===== config.mk =====
export PLATFORM = asap7
export DESIGN_NAME = stream_mux_arb
export DESIGN_NICKNAME = d
export VERILOG_FILES = /design/src/rtl/stream_mux_pkg.sv /design/src/rtl/rr_arbiter.sv /design/src/rtl/stream_mux_arb.sv
export SDC_FILE = /design/constraint.sdc
export NUM_CORES = 1
export LEC_CHECK = 0
export ABC_AREA = 1
export BUFFER_PORTS_ARGS = -buffer_cell BUFx2_ASAP7_75t_R
export CAP_MARGIN = 10
export CORE_ASPECT_RATIO = 0.9
export CORE_UTILIZATION = 55
export CORNER = WC
export CTS_CLUSTER_DIAMETER = 30
export DETAILED_ROUTE_END_ITERATION = 10
export HOLD_SLACK_MARGIN = 6.0
export PLACE_DENSITY_LB_ADDON = 0.3
export RECOVER_POWER = 50
export SYNTH_ARGS = -nofsm -noshare
export SYNTH_HDL_FRONTEND = slang
export SYNTH_SLANG_ARGS = --single-unit

===== constraint.sdc =====
# times in ps, capacitances in fF
create_clock -name clk -period 802 [get_ports clk]
set_input_delay 40.1 -clock clk [delete_from_list [all_inputs] [get_ports clk]]
set_output_delay 40.1 -clock clk [all_outputs]
set_load 2 [all_outputs]

===== src/rtl/stream_mux_pkg.sv =====
// Shared constants, FSM state type and width helper for the stream multiplexer.
package stream_mux_pkg;

  localparam int MODE_RR    = 0;
  localparam int MODE_FIXED = 1;
  localparam int MODE_EXT   = 2;

  typedef enum logic {
    IDLE = 1'b0,
    LOCK = 1'b1
  } arb_state_e;

  // Ceiling log2. Returns 0 for n <= 1.
  function automatic int clog2(input int n);
    int r;
    r = 0;
    for (int i = 0; i < 31; i++) begin
      if ((1 << i) < n) r = i + 1;
    end
    return r;
  endfunction

endpackage


===== src/rtl/rr_arbiter.sv =====
// Combinational rotating-priority arbiter: the first requester at or after
// ptr_i wins, wrapping from N_CH-1 back to 0. With ptr_i = 0 it behaves as
// a fixed lowest-index-wins arbiter.
module rr_arbiter #(
  parameter int N_CH = 4,
  parameter int SELW = 2
) (
  input  logic [N_CH-1:0] req_i,
  input  logic [SELW-1:0] ptr_i,
  output logic [N_CH-1:0] gnt_o,
  output logic [SELW-1:0] gnt_idx_o,
  output logic            gnt_vld_o
);

  int              idx;
  logic [SELW-1:0] idx_s;

  // Scan requesters starting at the pointer and keep the first hit.
  always_comb begin
    gnt_o     = '0;
    gnt_idx_o = '0;
    gnt_vld_o = 1'b0;
    idx       = 0;
    idx_s     = '0;
    for (int off = 0; off < N_CH; off++) begin
      idx   = (int'(ptr_i) + off) % N_CH;
      idx_s = SELW'(idx);
      if (!gnt_vld_o && req_i[idx_s]) begin
        gnt_vld_o    = 1'b1;
        gnt_idx_o    = idx_s;
        gnt_o[idx_s] = 1'b1;
      end
    end
  end

endmodule


===== src/rtl/stream_mux_arb.sv =====
// N-channel valid/ready stream multiplexer with packet-level arbitration and
// a single registered output stage.
//
//   state | meaning
//   ------+---------------------------------------------------------------
//   IDLE  | between packets; grant comes from the arbiter or ext_sel
//   LOCK  | mid-packet; only lock_ch may transfer until its last beat
module stream_mux_arb
  import stream_mux_pkg::*;
#(
  parameter  int N_CH = 4,
  parameter  int DW   = 8,
  parameter  int MODE = 0,
  localparam int SELW = (clog2(N_CH) > 1) ? clog2(N_CH) : 1
) (
  input  logic               clk,
  input  logic               rst_n,
  input  logic [N_CH-1:0]    in_valid,
  input  logic [N_CH*DW-1:0] in_data,
  input  logic [N_CH-1:0]    in_last,
  output logic [N_CH-1:0]    in_ready,
  input  logic [SELW-1:0]    ext_sel,
  output logic               out_valid,
  output logic [DW-1:0]      out_data,
  output logic               out_last,
  output logic [SELW-1:0]    out_ch,
  input  logic               out_ready
);

  arb_state_e      state_q, state_d;
  logic [SELW-1:0] lock_ch_q, lock_ch_d;
  logic [SELW-1:0] rr_ptr_q, rr_ptr_d;
  logic            out_valid_q;
  logic [DW-1:0]   out_data_q;
  logic            out_last_q;
  logic [SELW-1:0] out_ch_q;

  logic [SELW-1:0] arb_ptr;
  logic [N_CH-1:0] arb_gnt;
  logic [SELW-1:0] arb_idx;
  logic            arb_vld;

  logic            load_en;
  logic [SELW-1:0] sel;
  logic            grant_vld;
  logic [N_CH-1:0] ready_oh;
  logic            xfer;
  logic [DW-1:0]   beat_data;
  logic            beat_last;

  // Fixed priority is the rotating arbiter pinned at channel 0.
  assign arb_ptr = (MODE == MODE_RR) ? rr_ptr_q : '0;

  rr_arbiter #(
    .N_CH (N_CH),
    .SELW (SELW)
  ) u_arb (
    .req_i     (in_valid),
    .ptr_i     (arb_ptr),
    .gnt_o     (arb_gnt),
    .gnt_idx_o (arb_idx),
    .gnt_vld_o (arb_vld)
  );

  assign load_en = !out_valid_q || out_ready;

  // Pick the serving channel: locked channel, external request or arbiter grant.
  always_comb begin
    sel       = '0;
    grant_vld = 1'b0;
    ready_oh  = '0;
    if (state_q == LOCK) begin
      sel       = lock_ch_q;
      grant_vld = 1'b1;
      for (int i = 0; i < N_CH; i++) ready_oh[i] = (lock_ch_q == SELW'(i));
    end else if (MODE == MODE_EXT) begin
      for (int i = 0; i < N_CH; i++) begin
        if (ext_sel == SELW'(i) && in_valid[i]) begin
          sel         = SELW'(i);
          grant_vld   = 1'b1;
          ready_oh[i] = 1'b1;
        end
      end
    end else begin
      sel       = arb_idx;
      grant_vld = arb_vld;
      ready_oh  = arb_gnt;
    end
  end

  // Ready is held low during reset so nothing is accepted before release.
  assign in_ready  = (rst_n && load_en && grant_vld) ? ready_oh : '0;
  assign xfer      = |(in_ready & in_valid);
  assign beat_data = in_data[int'(sel)*DW +: DW];
  assign beat_last = in_last[sel];

  // Packet framing: lock on a non-last beat, release and advance the pointer on the last.
  always_comb begin
    state_d   = state_q;
    lock_ch_d = lock_ch_q;
    rr_ptr_d  = rr_ptr_q;
    if (xfer) begin
      if (beat_last) begin
        state_d = IDLE;
        if (MODE == MODE_RR) begin
          rr_ptr_d = (sel == SELW'(N_CH - 1)) ? '0 : sel + 1'b1;
        end
      end else if (state_q == IDLE) begin
        state_d   = LOCK;
        lock_ch_d = sel;
      end
    end
  end

  // Arbitration state registers.
  always_ff @(posedge clk or negedge rst_n) begin
    if (!rst_n) begin
      state_q   <= IDLE;
      lock_ch_q <= '0;
      rr_ptr_q  <= '0;
    end else begin
      state_q   <= state_d;
      lock_ch_q <= lock_ch_d;
      rr_ptr_q  <= rr_ptr_d;
    end
  end

  // Output stage: load on transfer (also when draining), otherwise clear on drain.
  always_ff @(posedge clk or negedge rst_n) begin
    if (!rst_n) begin
      out_valid_q <= 1'b0;
      out_data_q  <= '0;
      out_last_q  <= 1'b0;
      out_ch_q    <= '0;
    end else if (xfer) begin
      out_valid_q <= 1'b1;
      out_data_q  <= beat_data;
      out_last_q  <= beat_last;
      out_ch_q    <= sel;
    end else if (out_ready) begin
      out_valid_q <= 1'b0;
    end
  end

  assign out_valid = out_valid_q;
  assign out_data  = out_data_q;
  assign out_last  = out_last_q;
  assign out_ch    = out_ch_q;

endmodule


==> results of run 1 <==
[worst register-to-register path, stage delays in order, from the launching register on]
cell,delay [ps]
DFFASRHQNx1,152
XNOR2x2,93
NAND2x1,35
OAI21x1,49
NAND2x2,48
NAND2x1,23
AOI21x1,72
BUFx2,92
AND2x2,49
AO21x1,23
AO21x1,38
NAND2x2,18
OAI21x1,16
[metrics by stage]
| stage | total power (uW) | cell area, um^2 | utilization [%] |
|---|---|---|---|
| CTS | 285.5 | 37.09 | 66.56 |
| detailed placement | 275.6 | 36.58 | 65.65 |
| global placement | 273.4 | 36.58 | 65.65 |
| global route | 299.5 | 37.16 | 66.69 |
| finish | 284.6 | 37.16 | 66.69 |
| floorplan | 259.5 | 32.27 | - |
[power breakdown]
part | switching (uW) | leakage (uW) | internal, uW
sequential | 9.95 | 0.0395 | 33.9
combinational | 146 | 0.302 | 84.7
clock | 5.82 | 0.00377 | 3.95
[state kept, by name, summed over array words and instances, names as in the netlist]
register and cells:
arb_ptr 2, lock_ch_q 2, out_ch 2, out_data 8, out_last 1, out_valid 1, state_q 1
[area by class of cell]
cell class,count,area (um^2),share of cell area (%)
Sequential cell,17,6.444,17.34
Timing Repair Buffer,67,4.928,13.26
Tap cell,52,1.516,4.080
Inverter,38,1.852,4.982
Multi-Input combinational cell,209,21.39,57.55
Tie cell,17,0.7436,2.001
Clock buffer,4,0.2916,0.7846
[worst paths after layout]
check,endpoint,from,cells past startpoint
setup / recovery,out_data[6],arb_ptr[1],12
hold / removal,out_data[5],rst_n,3
setup reg to reg,out_data[6],arb_ptr[1],12
hold reg to reg,out_data[0],out_data[0],1
max in group asynchronous,out_data[3],rst_n,3
min in group clk,out_valid,out_ready,4
[cells by family after synthesis]
kind of cell | count (synthesis) | synth area share, %
compound gates | 87 | 30.81
flops | 17 | 20.42
xor+xnor | 2 | 1.016
other cells | 1 | 0.1386
buf+inv | 50 | 11.69
simple gates | 120 | 35.94
[cell usage in the layout (no fill, tap or decap)]
master | Yosys | final
BUFx2 | 1 | 70
AO21x1 | 21 | 21
INVx3 | 2 | 2
OA21x2 | 1 | 1
NAND3x1 | 6 | 6
BUFx5 | 0 | 1
NOR2x1 | 31 | 31
OR3x1 | 1 | 1
NAND2x1 | 62 | 62
DFFASRHQNx1 | 17 | 17
AND2x2 | 11 | 11
NOR2x2 | 2 | 2
AOI21x1 | 27 | 27
XNOR2x2 | 1 | 1
INVx2 | 9 | 9
INVx1 | 27 | 27
NAND2x2 | 4 | 4
AO31x2 | 1 | 1
TIEHIx1 | 1 | 17
OAI22x1 | 1 | 1
XOR2x2 | 1 | 1
AND2x4 | 1 | 1
AND3x1 | 2 | 2
OAI21x1 | 34 | 34
AOI22x1 | 2 | 2
[routing by layer]
layer	GRT usage (%)	vias to the layer above	routed length, um
M6	0	0	0
M5	3.055	0	29
M4	3.049	35	79
M3	14.09	168	247
M7	0	-	0
M2	20.98	1259	229
M1	-	1012	-
==> impl_metrics.json, run 1 <==
{
  "wl_um": 585,
  "io_pins": 61,
  "drive_gt1_share_pct": 29.55,
  "cp_cell_sequence": "XNOR2x2 -> NAND2x1 -> OAI21x1 -> NAND2x2 -> NAND2x1 -> AOI21x1 -> BUFx2 -> AND2x2 -> AO21x1 -> AO21x1 -> NAND2x2 -> OAI21x1",
  "cp_slowest_stage_delay_ps": 152,
  "async_flop_share_pct": 100.0,
  "grt_pass1_vias": 2290,
  "portBuffers": 58,
  "grt_start_max_net_pins": 23,
  "dp_hpwl_um": 507.1,
  "max-cap-violations": 0,
  "min_period_over_period_pct": 92.38,
  "die-area_um2": 91.73,
  "tns_ps": 0,
  "htreeDepth": 1,
  "grt-ovfl-total": 0,
  "cts.sink_count": 17,
  "ir_drop_mv": 1.876,
  "cp_data_required_time_ps": 834,
  "n_fill_cell": 341,
  "start_util_pct": 56.65,
  "status": "finished clean",
  "yosysUniqueCellTypes": 29,
  "cts_setup_buffers": 0,
  "vias": 2474,
  "end_kind": "register",
  "tritoncts": "built",
  "cp_top_family": "compound AO/OA/AOI/OAI gates",
  "fin_ws_ps": 61.13,
  "area_growth_syn_to_layout_pct": 17.74,
  "tightest_slew_ps": 163.8,
  "synth_top_area_cell": "DFFASRHQNx1",
  "ys_seq_area_share_pct": 20.42,
  "antenna_cells": 0,
  "cp.arrival_ps": 773,
  "cts_hold_buf": 3,
  "layout.cells.non_filler": 404,
  "drcViolationCount": 0,
  "max-slew-margin-rel_pct": 48.80,
  "clk-insertion-delay-late_ps": 65,
  "hold_violations": 0,
  "nNetsFinal": 398,
  "die_w_um": 9.985,
  "synth.cell_area_um2": 31.57,
  "yosysWarnings": 1,
  "whs_ps": 29.07,
  "avgSynthCellArea_um2": 0.1140,
  "rrSetupSlack_ps": 61,
  "synth_common_cells": "62 x NAND2x1, 34 x OAI21x1, 31 x NOR2x1",
  "critPathMaxFanout": 14,
  "chipHeight_um": 9.187,
  "synthCells": 277,
  "power.density_nw_per_um2": 7657,
  "grt.total_usage_pct": 8.369,
  "synth_top_area_share_pct": 20.42,
  "ys.flop_type": "DFFASRHQNx1",
  "worst-path-buf-inv": 1,
  "place.gp.congestion": 0.5425,
  "final_max_slew_viol_count": 0,
  "ys_top_cells_by_area": "DFFASRHQNx1 20%, NAND2x1 17%, OAI21x1 13%, AOI21x1 10%, NOR2x1 8.6%",
  "fp.coreArea_um2": 55.72,
  "period_minus_slack_ps": 740.9,
  "cts.clk_slew.worst_paths_ps": 44,
  "critical_path_class": "register to register",
  "ys_ff_latch": 17,
  "cp_slowest_cell": "DFFASRHQNx1",
  "hp-class": "primary input to asynchronous set/reset pin",
  "cts-resized-gates": 0,
  "dp_slack_ps": 68.60,
  "vias_per_cell": 6.124,
  "finClkSkew_ps": 5.441,
  "rsz0062_at_grt": "no",
  "drt_iter0_markers": 25,
  "startpoint_type": "register",
  "p_leak_uw": 0.3457,
  "ant_nets": 0,
  "max_freq_mhz": 1350,
  "numCtsBuffers": 3,
  "cts-root-buf": "BUFx2",
  "avgRoutedWirePerCell_um": 1.448,
  "finalSetupViolations": 0,
  "rows": 26,
  "grt_pass1_wl_um": 1017,
  "dr.pass1.iters": 2,
  "synth.most_common_cell": "NAND2x1",
  "cts_buffer_depth": 2,
  "dp_cells": 396
}
Note: power is estimated with default switching activity, not from simulation.
==> run 2, diff against run 1 <==
--- a/config.mk
+++ b/config.mk
@@ -8,8 +8,10 @@
 export ABC_AREA = 1
 export BUFFER_PORTS_ARGS = -buffer_cell BUFx2_ASAP7_75t_R
 export CAP_MARGIN = 10
+export CELL_PAD_IN_SITES_DETAIL_PLACEMENT = 0
+export CELL_PAD_IN_SITES_GLOBAL_PLACEMENT = 1
 export CORE_ASPECT_RATIO = 0.9
-export CORE_UTILIZATION = 55
+export CORE_UTILIZATION = 42
 export CORNER = WC
 export CTS_CLUSTER_DIAMETER = 30
 export DETAILED_ROUTE_END_ITERATION = 10
==> run 2 against run 1 <==
Net effect:
- fmax rose by 1.0%
- total power barely moved
- non-clock buffer count stayed put
- largest cell class unchanged
- register-to-register slack improved by 7 ps
- utilization down 16 points
- die area rose by 24%
- clock skew grew 0.29 ps
==> impl_metrics.json, run 2 (synthesis results as in run 1) <==
{
  "status": "finished clean",
  "startpoint_type": "register",
  "grt_start_max_net_pins": 23,
  "ant_nets": 0,
  "nNetsFinal": 398,
  "power_uw": 284.7,
  "end_kind": "register",
  "ir_drop_mv": 1.897,
  "cp.arrival_ps": 766,
  "n_fill_cell": 460,
  "htreeDepth": 1,
  "dp_hpwl_um": 530.7,
  "critPathMaxFanout": 22,
  "place.gp.congestion": 0.5234,
  "grt_use_m2_pct": 17.79,
  "min_period_over_period_pct": 91.47,
  "mostFrequentLayoutCell": "BUFx2",
  "tightest_slew_ps": 166.8,
  "max_freq_mhz": 1363,
  "m3_usage_pct": 12.23,
  "grt-ovfl-total": 0,
  "m4_usage_pct": 1.599,
  "die_w_um": 11.14,
  "start_util_pct": 42.96,
  "period_minus_slack_ps": 733.5,
  "avgRoutedWirePerCell_um": 1.498,
  "die-area_um2": 113.9,
  "grt_pass1_vias": 2288,
  "whs_ps": 7.968,
  "finClkSkew_ps": 5.726,
  "drt_iter0_markers": 33,
  "clk-insertion-delay-late_ps": 65,
  "cts_buffer_depth": 2,
  "vias_per_cell": 5.765,
  "cts_hold_buf": 4,
  "cts.clk_slew.worst_paths_ps": 46,
  "hp-class": "primary input to asynchronous set/reset pin",
  "rsz0062_at_grt": "no",
  "critical_path_class": "register to register",
  "io_pins": 61,
  "tritoncts": "built",
  "tns_ps": 0,
  "p_leak_uw": 0.3448,
  "fp.coreArea_um2": 73.48,
  "cts-resized-gates": 0,
  "multi_input_comb_area_um2": 21.39,
  "final_max_slew_viol_count": 0,
  "drcViolationCount": 0,
  "portBuffers": 58,
  "finalSetupViolations": 0,
  "power.density_nw_per_um2": 7613,
  "wl_um": 617,
  "chipHeight_um": 10.22,
  "max-slew-margin-rel_pct": 47.88,
  "cts.sink_count": 17,
  "hold_violations": 0,
  "cp_data_required_time_ps": 835,
  "final_cell_mix": "70 x BUFx2, 62 x NAND2x1, 34 x OAI21x1, 31 x NOR2x1",
  "vias": 2375,
  "area_growth_syn_to_layout_pct": 18.47,
  "grt_pass1_wl_um": 1022,
  "rows": 30,
  "numCtsBuffers": 3,
  "largest_register_ffs": 8,
  "cts_setup_buffers": 0,
  "grt.total_usage_pct": 6.895,
  "max-cap-violations": 0,
  "seqCellArea_um2": 6.444,
  "drive_gt1_share_pct": 29.55,
  "busiest_layer": "M2",
  "cts-root-buf": "BUFx2",
  "dr.pass1.iters": 4,
  "antenna_cells": 0
}
[run 2: cell counts in the layout (fill, tap and decap cells not counted)]
No cell type changed its count.
[run 2: final cells by class]
type                    instances  area share, %
multi-input cells             209          57.19
flip-flops and latches         17          17.23
repair buffers                 67          13.18
inverters                      38          4.951
well taps                      60          4.678
tie cells                      17          1.988
clock buffers                   4         0.7797
[run 2: critical path, stage by stage, from the launching register on]
cell	delay, ps
DFFASRHQNx1	89
BUFx5	63
INVx3	45
NAND2x1	33
NAND2x1	19
NAND2x1	32
AOI21x1	52
NAND2x2	49
NAND2x1	22
AOI21x1	53
BUFx2	93
AND2x2	50
AO21x1	23
AO21x1	37
NAND2x2	18
OAI21x1	16
[run 2: worst paths after layout]
| kind | from | cells after the start | to | slack, ps |
|---|---|---|---|---|
| hold reg to reg | out_data[0] | 1 | out_data[0] | 81 |
| setup reg to reg | arb_ptr[0] | 15 | out_data[6] | 68 |
| setup / recovery | arb_ptr[0] | 15 | out_data[6] | 68 |
| min in group clk | out_ready | 4 | out_valid | 29 |
| max in group asynchronous | rst_n | 4 | out_data[6] | 701 |
| hold / removal | rst_n | 3 | out_ch[0] | 8 |
[run 2: routing by layer]
layer | share of wire [%] | wire length, um
M2 | 46 | 282
M3 | 42 | 257
M4 | 7.5 | 46
M5 | 5.2 | 32
M6 | 0 | 0
M7 | 0 | 0
[run 2: where the power goes]
| group | total, uW | switching, uW | internal (uW) |
|---|---|---|---|
| combinational | 231 | 146 | 84.3 |
| clock | 9.92 | 5.97 | 3.95 |
| sequential | 43.8 | 9.84 | 33.9 |
| total | 285 | 162 | 122 |
[run 2: through the flow]
stage	setup WS, ps	cells	utilization, %	cell area, um^2
after detailed placement	72.12	403	50.00	36.74
final	68.45	412	50.89	37.40
after global placement	75.27	403	50.00	36.74
after floorplan	167.0	293	-	32.27
after CTS	65.54	411	50.79	37.32
after global routing	33.45	412	50.89	37.40
